--- src/rtl/mem_arbiter_if.sv ---
// Bundle of request, response and RAM-side signals for the shared-RAM arbiter.
// The slave modport is the arbiter's view. The master modport is the view of
// the environment around it: the fetch/data requesters and the RAM itself.
interface mem_arbiter_if #(
  parameter int DATA_WIDTH = 16,
  parameter int ADDR_WIDTH = 9
);

  // fetch port (read-only)
  logic                  if_req;
  logic [ADDR_WIDTH-1:0] if_addr;
  logic                  if_gnt;
  logic                  if_rvalid;
  logic [DATA_WIDTH-1:0] if_rdata;

  // data port (read/write)
  logic                  dm_req;
  logic                  dm_we;
  logic [ADDR_WIDTH-1:0] dm_addr;
  logic [DATA_WIDTH-1:0] dm_wdata;
  logic                  dm_gnt;
  logic                  dm_rvalid;
  logic [DATA_WIDTH-1:0] dm_rdata;

  // single-port synchronous RAM
  logic [ADDR_WIDTH-1:0] mem_addr;
  logic [DATA_WIDTH-1:0] mem_data;
  logic                  mem_we;
  logic [DATA_WIDTH-1:0] mem_q;

  modport slave (
    input  if_req, if_addr,
    input  dm_req, dm_we, dm_addr, dm_wdata,
    input  mem_q,
    output if_gnt, if_rvalid, if_rdata,
    output dm_gnt, dm_rvalid, dm_rdata,
    output mem_addr, mem_data, mem_we
  );

  modport master (
    output if_req, if_addr,
    output dm_req, dm_we, dm_addr, dm_wdata,
    output mem_q,
    input  if_gnt, if_rvalid, if_rdata,
    input  dm_gnt, dm_rvalid, dm_rdata,
    input  mem_addr, mem_data, mem_we
  );

endinterface

--- src/rtl/mem_arbiter.sv ---
// Round-robin arbiter sharing one single-port synchronous RAM between a
// read-only fetch port and a read/write data port.
//
// Grants are combinational in the request cycle, so the RAM captures the
// access at the next rising edge. A read returns exactly one cycle later.
// Ungranted requests are never stored: the requester holds its request until
// it is granted. A 2-bit tag (valid, owner) records which port owns the read
// whose data appears on mem_q in the following cycle.
module mem_arbiter #(
  parameter int DATA_WIDTH = 16,
  parameter int ADDR_WIDTH = 9
) (
  input logic          clk,
  input logic          rst_n,
  mem_arbiter_if.slave bus
);

  typedef enum logic {
    PORT_IF = 1'b0,
    PORT_DM = 1'b1
  } port_e;

  // Port that won most recently. Reset to PORT_DM so that fetch wins the
  // first contest after reset.
  port_e last_grant_q, last_grant_d;

  // Outstanding-read tag. It is only ever one read deep, because each read
  // completes in the cycle directly after its grant.
  logic  tag_valid_q, tag_valid_d;
  port_e tag_owner_q, tag_owner_d;

  logic                  if_gnt;
  logic                  dm_gnt;
  logic [ADDR_WIDTH-1:0] addr_sel;
  logic [DATA_WIDTH-1:0] rdata;

  // Grant selection: a lone requester wins; on contention the port not granted
  // last wins. Nothing is granted while reset is asserted.
  always_comb begin
    if_gnt = 1'b0;
    dm_gnt = 1'b0;
    if (rst_n) begin
      if (bus.if_req && bus.dm_req) begin
        if (last_grant_q == PORT_DM) begin
          if_gnt = 1'b1;
        end else begin
          dm_gnt = 1'b1;
        end
      end else begin
        if_gnt = bus.if_req;
        dm_gnt = bus.dm_req;
      end
    end
  end

  // Next-state values for the round-robin pointer and the read tag.
  always_comb begin
    last_grant_d = last_grant_q;
    if (if_gnt) begin
      last_grant_d = PORT_IF;
    end else if (dm_gnt) begin
      last_grant_d = PORT_DM;
    end
    tag_valid_d = if_gnt | (dm_gnt & ~bus.dm_we);
    tag_owner_d = dm_gnt ? PORT_DM : PORT_IF;
  end

  // State registers. An asynchronous reset drops any read still in flight.
  always_ff @(posedge clk or negedge rst_n) begin
    if (!rst_n) begin
      last_grant_q <= PORT_DM;
      tag_valid_q  <= 1'b0;
      tag_owner_q  <= PORT_IF;
    end else begin
      last_grant_q <= last_grant_d;
      tag_valid_q  <= tag_valid_d;
      tag_owner_q  <= tag_owner_d;
    end
  end

  // RAM request path. When nothing is granted, the address defaults to fetch.
  assign addr_sel     = dm_gnt ? bus.dm_addr : bus.if_addr;
  assign bus.mem_addr = addr_sel;
  assign bus.mem_data = bus.dm_wdata;
  assign bus.mem_we   = dm_gnt & bus.dm_we;

  assign bus.if_gnt   = if_gnt;
  assign bus.dm_gnt   = dm_gnt;

  // Read return path. Both ports always see the RAM output; rvalid marks the owner.
  assign rdata         = bus.mem_q;
  assign bus.if_rdata  = rdata;
  assign bus.dm_rdata  = rdata;
  assign bus.if_rvalid = tag_valid_q && (tag_owner_q == PORT_IF);
  assign bus.dm_rvalid = tag_valid_q && (tag_owner_q == PORT_DM);

  // Structural invariants of the arbiter.
  a_gnt_onehot : assert property (@(posedge clk) !(bus.if_gnt && bus.dm_gnt));
  a_rvalid_excl : assert property (@(posedge clk) !(bus.if_rvalid && bus.dm_rvalid));

endmodule

--- src/flat_wrapper.sv ---
// flat-port wrapper written by rule: the top's interface ports become plain ports
module mem_arbiter_flat 
#(
  parameter int DATA_WIDTH = 16,
  parameter int ADDR_WIDTH = 9
)
  (clk, rst_n, bus_if_req, bus_if_addr, bus_dm_req, bus_dm_we, bus_dm_addr, bus_dm_wdata, bus_mem_q, bus_if_gnt, bus_if_rvalid, bus_if_rdata, bus_dm_gnt, bus_dm_rvalid, bus_dm_rdata, bus_mem_addr, bus_mem_data, bus_mem_we);
  mem_arbiter_if #(.DATA_WIDTH(DATA_WIDTH), .ADDR_WIDTH(ADDR_WIDTH)) bus_i ();
  input logic clk;
  input logic rst_n;
  input wire logic [$bits(bus_i.if_req)-1:0] bus_if_req;
  input wire logic [$bits(bus_i.if_addr)-1:0] bus_if_addr;
  input wire logic [$bits(bus_i.dm_req)-1:0] bus_dm_req;
  input wire logic [$bits(bus_i.dm_we)-1:0] bus_dm_we;
  input wire logic [$bits(bus_i.dm_addr)-1:0] bus_dm_addr;
  input wire logic [$bits(bus_i.dm_wdata)-1:0] bus_dm_wdata;
  input wire logic [$bits(bus_i.mem_q)-1:0] bus_mem_q;
  output wire logic [$bits(bus_i.if_gnt)-1:0] bus_if_gnt;
  output wire logic [$bits(bus_i.if_rvalid)-1:0] bus_if_rvalid;
  output wire logic [$bits(bus_i.if_rdata)-1:0] bus_if_rdata;
  output wire logic [$bits(bus_i.dm_gnt)-1:0] bus_dm_gnt;
  output wire logic [$bits(bus_i.dm_rvalid)-1:0] bus_dm_rvalid;
  output wire logic [$bits(bus_i.dm_rdata)-1:0] bus_dm_rdata;
  output wire logic [$bits(bus_i.mem_addr)-1:0] bus_mem_addr;
  output wire logic [$bits(bus_i.mem_data)-1:0] bus_mem_data;
  output wire logic [$bits(bus_i.mem_we)-1:0] bus_mem_we;
  assign bus_i.if_req = bus_if_req;
  assign bus_i.if_addr = bus_if_addr;
  assign bus_i.dm_req = bus_dm_req;
  assign bus_i.dm_we = bus_dm_we;
  assign bus_i.dm_addr = bus_dm_addr;
  assign bus_i.dm_wdata = bus_dm_wdata;
  assign bus_i.mem_q = bus_mem_q;
  assign bus_if_gnt = bus_i.if_gnt;
  assign bus_if_rvalid = bus_i.if_rvalid;
  assign bus_if_rdata = bus_i.if_rdata;
  assign bus_dm_gnt = bus_i.dm_gnt;
  assign bus_dm_rvalid = bus_i.dm_rvalid;
  assign bus_dm_rdata = bus_i.dm_rdata;
  assign bus_mem_addr = bus_i.mem_addr;
  assign bus_mem_data = bus_i.mem_data;
  assign bus_mem_we = bus_i.mem_we;
  mem_arbiter #(.DATA_WIDTH(DATA_WIDTH), .ADDR_WIDTH(ADDR_WIDTH)) u_core (.clk(clk), .rst_n(rst_n), .bus(bus_i));
endmodule
--- config.mk ---
export PLATFORM = asap7
export DESIGN_NAME = mem_arbiter_flat
export DESIGN_NICKNAME = d
export VERILOG_FILES = /design/src/rtl/mem_arbiter_if.sv /design/src/rtl/mem_arbiter.sv /design/src/flat_wrapper.sv
export SDC_FILE = /design/constraint.sdc
export NUM_CORES = 1
export LEC_CHECK = 0
export ABC_AREA = 1
export CORE_MARGIN = 1
export CORE_UTILIZATION = 36
export CORNER = TC
export CTS_CLUSTER_SIZE = 24
export DETAILED_ROUTE_END_ITERATION = 10
export DONT_BUFFER_PORTS = 1
export PLACE_DENSITY_LB_ADDON = 0.12
export SLEW_MARGIN = 20
export SYNTH_ARGS = -nofsm -noshare
export SYNTH_HDL_FRONTEND = slang
export SYNTH_SLANG_ARGS = --single-unit
--- constraint.sdc ---
# times in ps, capacitances in fF
create_clock -name clk -period 230 [get_ports clk]
set_input_delay 46 -clock clk [delete_from_list [all_inputs] [get_ports clk]]
set_output_delay 46 -clock clk [all_outputs]
set_load 5 [all_outputs]
Word level (Yosys, flattened, before mapping)

Cells that the tools add are included.

Output and inout bits: 62
Input bits: 55
Bits in registers: 3
Word-level logic and storage cells: 22

Muxes and demuxes: 10
Bitwise gates (word level): 5
Reductions and logical operators: 4

Operators with widths:

| cell               | number |
|---|---|
| 2-to-1 mux 1 bit   | 9 |
| 2-to-1 mux 9 bit   | 1 |
| logical AND 1 bit  | 3 |
| AND 1 bit          | 2 |
| NOT 1 bit          | 2 |
| nonzero test 2 bit | 1 |
| OR 1 bit           | 1 |

Depth between registers and ports, before layout

Gate-level depths: netlist of run 1.

Depth in word-level cells: 5
Mapped depth: 5
Gate-level depth less buffers: 4

Worst setup path before layout of run 1

No wires, ideal clock.

Kind: register to output
Start: register u_core.last_grant_q
End: output bus_mem_addr[0]
Data required time: 184.0 ps
Buffers on the path: 1
Arrival time: 169.0 ps
Setup slack: 15.0 ps
Cell stages (with the launch flop): 6
Path through: DFFASRHQNx1 -> INVx3 -> NAND2x2 -> BUFx12f -> NAND3x1 -> NAND2x2

Word-level cells in the longest chain between the ends: 4

Ends and longest elaborated chain:

| what                   | RTL line           | text |
|---|---|---|
| start, declared        | mem_arbiter.sv:25  | `port_e last_grant_q, last_grant_d;` |
| start signal, assigned | mem_arbiter.sv:75  | `last_grant_q <= last_grant_d;` |
| 2-to-1 mux 1 bit       | mem_arbiter.sv:44  | `if (last_grant_q == PORT_DM) begin` |
| 2-to-1 mux 1 bit       | mem_arbiter.sv:43  | `if (bus.if_req && bus.dm_req) begin` |
| 2-to-1 mux 1 bit       | mem_arbiter.sv:42  | `if (rst_n) begin` |
| 2-to-1 mux 9 bit       | mem_arbiter.sv:82  | `assign addr_sel = dm_gnt ? bus.dm_addr : bus.if_addr;` |
| end, declared          | flat_wrapper.sv:24 | `output wire logic [$bits(bus_i.mem_addr)-1:0] bus_mem_addr;` |

Every way passes these cells.

Worst setup path in the final report of run 1

Start: register u_core.last_grant_q
End: output bus_mem_addr[6]

Same word-level chain as after synthesis.

==> results of run 1 <==
## state kept, by name (all words and copies together), names as in the netlist
| signal | flops |
|---|---|
| u_core.last_grant_q | 1 |
| u_core.tag_valid_q | 1 |
| u_core.tag_owner_q | 1 |
## layout by cell type, fill, tap and decap left out, drive strengths merged
master     instances
INV                6
OAI21             12
BUF               11
TIEHI              3
AND2               2
DFFASRHQN          3
NAND2             12
NOR2               4
NAND3              9
AND3               1
## final timing paths
kind                                startpoint             endpoint  slack [ps]
max                        u_core.last_grant_q      bus_mem_addr[6]         -12
min                                      rst_n   u_core.tag_valid_q           4
max reg2reg                u_core.last_grant_q   u_core.tag_valid_q          39
min reg2reg                u_core.last_grant_q   u_core.tag_valid_q          98
max in group asynchronous                rst_n  u_core.last_grant_q         205
min in group clk                     bus_dm_we   u_core.tag_valid_q           7
## metal layers
metal	routed length, um	vias up	track usage [%]	part of all wire, %
M7	0	-	0	0
M6	2	0	0.5631	1.1
M5	31	12	4.508	17
M4	28	82	2.101	16
M3	68	53	5.656	38
M2	48	240	6.917	27
M1	-	179	-	-
## layout make-up
cell class,count,area (sq um)
clock buffer,4,0.2916
fill,149,17.53
inverter,6,0.3062
multi-input combinational,40,6.430
sequential,3,1.137
tap,38,1.108
tie,3,0.1312
timing repair buffer,7,0.7727
## power groups by stage
stage               combinational [W]  clock (W)  sequential [W]
floorplan                   0.0000762          0       0.0000159
global placement            0.0000413          0       0.0000152
detailed placement          0.0000412          0       0.0000152
CTS                         0.0000514  0.0000249       0.0000150
global route                0.0000533  0.0000258       0.0000151
finish                      0.0000511  0.0000249       0.0000150
## cells by family after synthesis
logic type / Yosys count / synth area share [%]
simple gates: 27 / 36.17
buf+inv: 56 / 39.95
compound gates: 12 / 12.96
flops: 3 / 10.53
other cells: 1 / 0.4049
## per-stage QoR
stage	setup TNS, ps	total power, W	util, %	hold slack, ps	instances
CTS	-116.5	0.00009131	36.74	3.510	101
detailed placement	0	0.00005641	29.95	19.87	92
finish	-114.3	0.00009094	36.74	3.526	101
global route	-194.2	0.00009419	36.74	2.578	101
global placement	0	0.00005648	29.95	19.91	92
floorplan	0	0.00009208	-	19.33	101
## what timing repair did
item	CTS	global route
endpoints found under the hold margin	3	0
setup endpoints to repair	10	11
setup buffers	3	0
hold buffers	1	0
cloned	1	0
pin swaps	11	4
resized for setup	11	0
==> flow_summary.json, run 1 <==
{
  "cp.buffers_inverters": 2,
  "vias": 566,
  "clock_path_buffers": 2,
  "slew_violations": 0,
  "first_pass_iters": 2,
  "routed_wl_um": 179,
  "gr-total-overflow": 0,
  "die_h_um": 7.478,
  "synth.avg_cell_area_sq_um": 0.1091,
  "setup.worst_path.end_class": "output port",
  "cp_max_fo": 8,
  "gp_congestion": 0.4625,
  "slew-limit-headroom_pct": 61.11,
  "cts_htree_levels": 1,
  "syn_to_final_growth_pct": -5.805,
  "ios": 117,
  "wl_per_cell_um": 1.772,
  "drive_gt1_share_pct": 58.73,
  "clkLatencyLatePin_ps": 34,
  "max_stage_delay_ps": 64,
  "worst_path_max_delay_cell": "DFFASRHQNx1",
  "cts_tree": "built",
  "synth_cells": 99,
  "nNetsFinal": 119,
  "reg2regPathDepth": 6,
  "synthTopCellsByCount": "BUFx2 (48), OAI21x1 (12), NAND2x2 (10), NAND3x1 (8), INVx1 (5)",
  "synth.most_common_cell": "BUFx2",
  "pre_cts_ws_ps": 12.10,
  "cts_buffers": 3,
  "ys_warn_count": 1,
  "period_needed_ps": 241.9,
  "rsz0062_at_grt": "true",
  "leakagePower_nw": 6.610,
  "num_antenna_cells": 0,
  "ys_top_cells_by_area": "BUFx2 (32%), NAND2x2 (13%), OAI21x1 (13%)",
  "maxCapViolCount": 0,
  "grt_first_pass_wirelength_um": 274,
  "path_clk_slew_ps": 9,
  "cpMostUsedCell": "NAND2x2",
  "ys_types": 15,
  "yosys_most_used_dff": "DFFASRHQNx1",
  "syn-cell-area_sq_um": 10.80,
  "hold_path.class": "primary input to asynchronous set/reset pin",
  "crit_family": "flip-flops",
  "startpoint_type": "register",
  "die_area_sq_um": 55.92,
  "status": "finished with violations",
  "final_area_sq_um": 10.18,
  "finClkSkew_ps": 1.161,
  "setup_ws_ps": -11.95,
  "track_usage_pct": 3.843,
  "path_depth": 5,
  "setup_violations": 11,
  "yosysSeqAreaShare_pct": 10.53,
  "combPwrFrac_pct": 56.2,
  "clkPwrFrac_pct": 27.3,
  "synth_top_area_share_pct": 32.39,
  "drc": 0,
  "p_seq_share_pct": 16.5,
  "setup.worst_path.class": "register to output port",
  "cp_cell_sequence": "INVx3 -> NAND2x2 -> BUFx12f -> NAND3x2 -> NAND2x2",
  "powerDensity_nw_per_um2": 8936,
  "hold_viol": 0,
  "cts_sinks": 3,
  "start_util_pct": 39.00,
  "cp_data_required_time_ps": 184,
  "ir_worst_vdd_v": 0.002578,
  "postRouteAntennaNets": 0,
  "die_x_um": 7.478,
  "placed_area_sq_um": 8.296,
  "async_flop_share_pct": 100.0,
  "yosysTopAreaCell": "BUFx2",
  "grt_pass1_vias": 579,
  "row_count": 19,
  "worst_slew_pin_slew_ps": 124.5,
  "p_switching_w": 0.00004334,
  "root_buffer": "BUFx2",
  "first_iter_violations": 8,
  "fin_crit_sh_pct": 105.2,
  "worstPathArrival_ps": 196,
  "grt_max_degree": 12,
  "fmax_ghz": 4.133,
  "hpwlAfterDp_um": 142.8,
  "sw_frac_of_total_pct": 47.65,
  "synth-seq-cells": 3,
  "vias_per_cell": 5.604,
  "core_sq_um": 27.70,
  "port_buffers": 0,
  "intPower_w": 0.00004760,
  "violations": "setup timing"
}
Power figures use the tool's default switching activity.
==> run 2: changes to the inputs <==
Settings changed: ABC_AREA 1 to 0, SKIP_LAST_GASP set to 1.
==> flow_summary.json, run 2 <==
{
  "status": "finished with violations",
  "violations": "setup timing",
  "reg2regPathDepth": 5,
  "p_seq_share_pct": 18.3,
  "synth.avg_cell_area_sq_um": 0.09518,
  "setup.worst_path.class": "register to output port",
  "setup_ws_ps": -11.82,
  "fin_crit_sh_pct": 105.1,
  "intPower_w": 0.00005053,
  "die_area_sq_um": 46.19,
  "grt_first_pass_wirelength_um": 231,
  "row_count": 17,
  "combPwrFrac_pct": 51.1,
  "nNetsFinal": 107,
  "maxCapViolCount": 0,
  "hpwlAfterDp_um": 132,
  "slew_violations": 0,
  "ys_types": 17,
  "grt_max_degree": 12,
  "ys_top_cells_by_area": "BUFx2 (43%), DFFASRHQNx1 (14%), OA211x2 (13%)",
  "synthTopCellsByCount": "BUFx2 (49), AO21x2 (9), OA211x2 (9), DFFASRHQNx1 (3)",
  "hold_path.class": "primary input to asynchronous set/reset pin",
  "synth.most_common_cell": "BUFx2",
  "worst_slew_pin_slew_ps": 33.24,
  "yosysTopAreaCell": "BUFx2",
  "setup_violations": 12,
  "synth_cells": 87,
  "yosysSeqAreaShare_pct": 13.73,
  "rsz0062_at_grt": "true",
  "num_antenna_cells": 0,
  "r2r_setup_slack_ps": 49,
  "cts_htree_levels": 1,
  "synth_top_area_share_pct": 43.13,
  "finClkSkew_ps": 1.774,
  "die_x_um": 6.796,
  "core_sq_um": 21.81,
  "gp_congestion": 0.4708,
  "fmax_ghz": 4.135,
  "cts_tree": "built",
  "first_pass_iters": 3,
  "clkPwrFrac_pct": 30.6,
  "placed_area_sq_um": 6.051,
  "root_buffer": "BUFx2",
  "hold_viol": 0,
  "gr-total-overflow": 0,
  "utilization_pct": 31.68,
  "slew-limit-headroom_pct": 89.61,
  "leakagePower_nw": 5.364,
  "multi_input_area_sq_um": 3.324,
  "pre_cts_ws_ps": 21.41,
  "ios": 117,
  "grt_pass1_vias": 512,
  "clock_path_buffers": 2,
  "startpoint_type": "register",
  "cp_max_fo": 6,
  "final_cell_mix": "OA211x2 (9), AO21x2 (9), BUFx2 (5), BUFx3 (5)",
  "die_h_um": 6.796,
  "start_util_pct": 37.97,
  "drc": 0,
  "routed_wl_um": 159,
  "regArea_sq_um": 1.137,
  "path_clk_slew_ps": 10,
  "port_buffers": 0,
  "clkLatencyLatePin_ps": 34,
  "ir_worst_vdd_v": 0.001669,
  "vias": 526,
  "worstPathArrival_ps": 196,
  "r2r_start": "u_core.last_grant_q",
  "ys_warn_count": 1,
  "yosys_most_used_dff": "DFFASRHQNx1",
  "sw_frac_of_total_pct": 39.32,
  "cts_buffers": 3,
  "cts_sinks": 3,
  "setup.worst_path.end_class": "output port",
  "powerDensity_nw_per_um2": 12050,
  "drive_gt1_share_pct": 74.51,
  "track_usage_pct": 4.201,
  "fill_cells": 114,
  "wl_per_cell_um": 1.871,
  "vias_per_cell": 6.188,
  "postRouteAntennaNets": 0,
  "synth-seq-cells": 3,
  "rr_endpoint": "u_core.tag_valid_q",
  "syn_to_final_growth_pct": -16.54,
  "p_switching_w": 0.00003274,
  "final_area_sq_um": 6.911,
  "first_iter_violations": 19,
  "syn-cell-area_sq_um": 8.281,
  "cp_data_required_time_ps": 184,
  "top_regs": "u_core.last_grant_q: 1 flops, u_core.tag_owner_q: 1 flops, u_core.tag_valid_q: 1 flops",
  "async_flop_share_pct": 100.0,
  "period_needed_ps": 241.8
}
-- run 2: routing by layer --
| metal | vias up | track usage (%) | share of wire (%) | routed length (um) |
|---|---|---|---|---|
| M1 | 163 | - | - | - |
| M2 | 210 | 5.756 | 22 | 35 |
| M3 | 51 | 5.745 | 34 | 54 |
| M4 | 97 | 3.622 | 19 | 31 |
| M5 | 5 | 6.439 | 23 | 37 |
| M6 | 0 | 0.3003 | 0 | 0 |
| M7 | - | 0 | 0 | 0 |
-- run 2: power by group through the flow --
| stage | clock (W) | sequential [W] | combinational, W |
|---|---|---|---|
| after detailed placement | 0 | 0.0000156 | 0.0000353 |
| final | 0.0000254 | 0.0000153 | 0.0000426 |
| after floorplan | 0 | 0.0000158 | 0.0000671 |
| after global routing | 0.0000271 | 0.0000155 | 0.0000441 |
| after CTS | 0.0000260 | 0.0000152 | 0.0000395 |
| after global placement | 0 | 0.0000155 | 0.0000349 |
-- run 2: kinds of logic after synthesis --
kind of cell	synth area share (%)
AOI/OAI and AO/OA	29.23
and+or+nand+nor	8.803
DFF	13.73
buffers and inverters	47.71
other	0.5282
-- run 2: cell type report --
class	instances	share of cell area [%]
tie cells	3	1.899
well taps	34	14.35
inverters	4	3.376
multi-input cells	29	48.10
clock buffers	4	4.219
repair buffers	8	11.60
flip-flops and latches	3	16.46
-- run 2: critical path, cell delays in order (launching register included) --
cell	delay, ps
DFFASRHQNx1	64
BUFx3	29
OA211x2	32
AO21x2	35
-- run 2: worst max path at each step --
stage                   startpoint         endpoint  slack [ps]  depth (start not counted)
6_report       u_core.last_grant_q  bus_mem_addr[0]         -12                          3
5_1_grt        u_core.last_grant_q  bus_mem_addr[7]         -18                          3
4_1_cts        u_core.last_grant_q  bus_mem_addr[6]         -13                          3
3_5_place_dp   u_core.last_grant_q  bus_mem_addr[6]          21                          3
3_3_place_gp   u_core.last_grant_q  bus_mem_addr[5]          23                          3
2_1_floorplan  u_core.last_grant_q  bus_mem_addr[0]          10                          3
-- run 2: timing repair --
item                                    in CTS  in global routing
endpoints found under the hold margin        3                  0
hold buffers                                 1                  0
pin swaps                                    9                  3
endpoints found under the setup margin      10                 12
resized for setup                            2                  1
setup buffers                                2                  1
-- run 2: stage by stage --
step	hold slack, ps	TNS (ps)	instances	total power (W)
after detailed placement	19.95	0	77	0.00005088
after floorplan	19.33	0	89	0.00008284
after global placement	19.87	0	77	0.00005048
after global routing	1.489	-210.2	85	0.00008660
after CTS	2.913	-129.9	84	0.00008080
final	3.452	-125.0	85	0.00008327
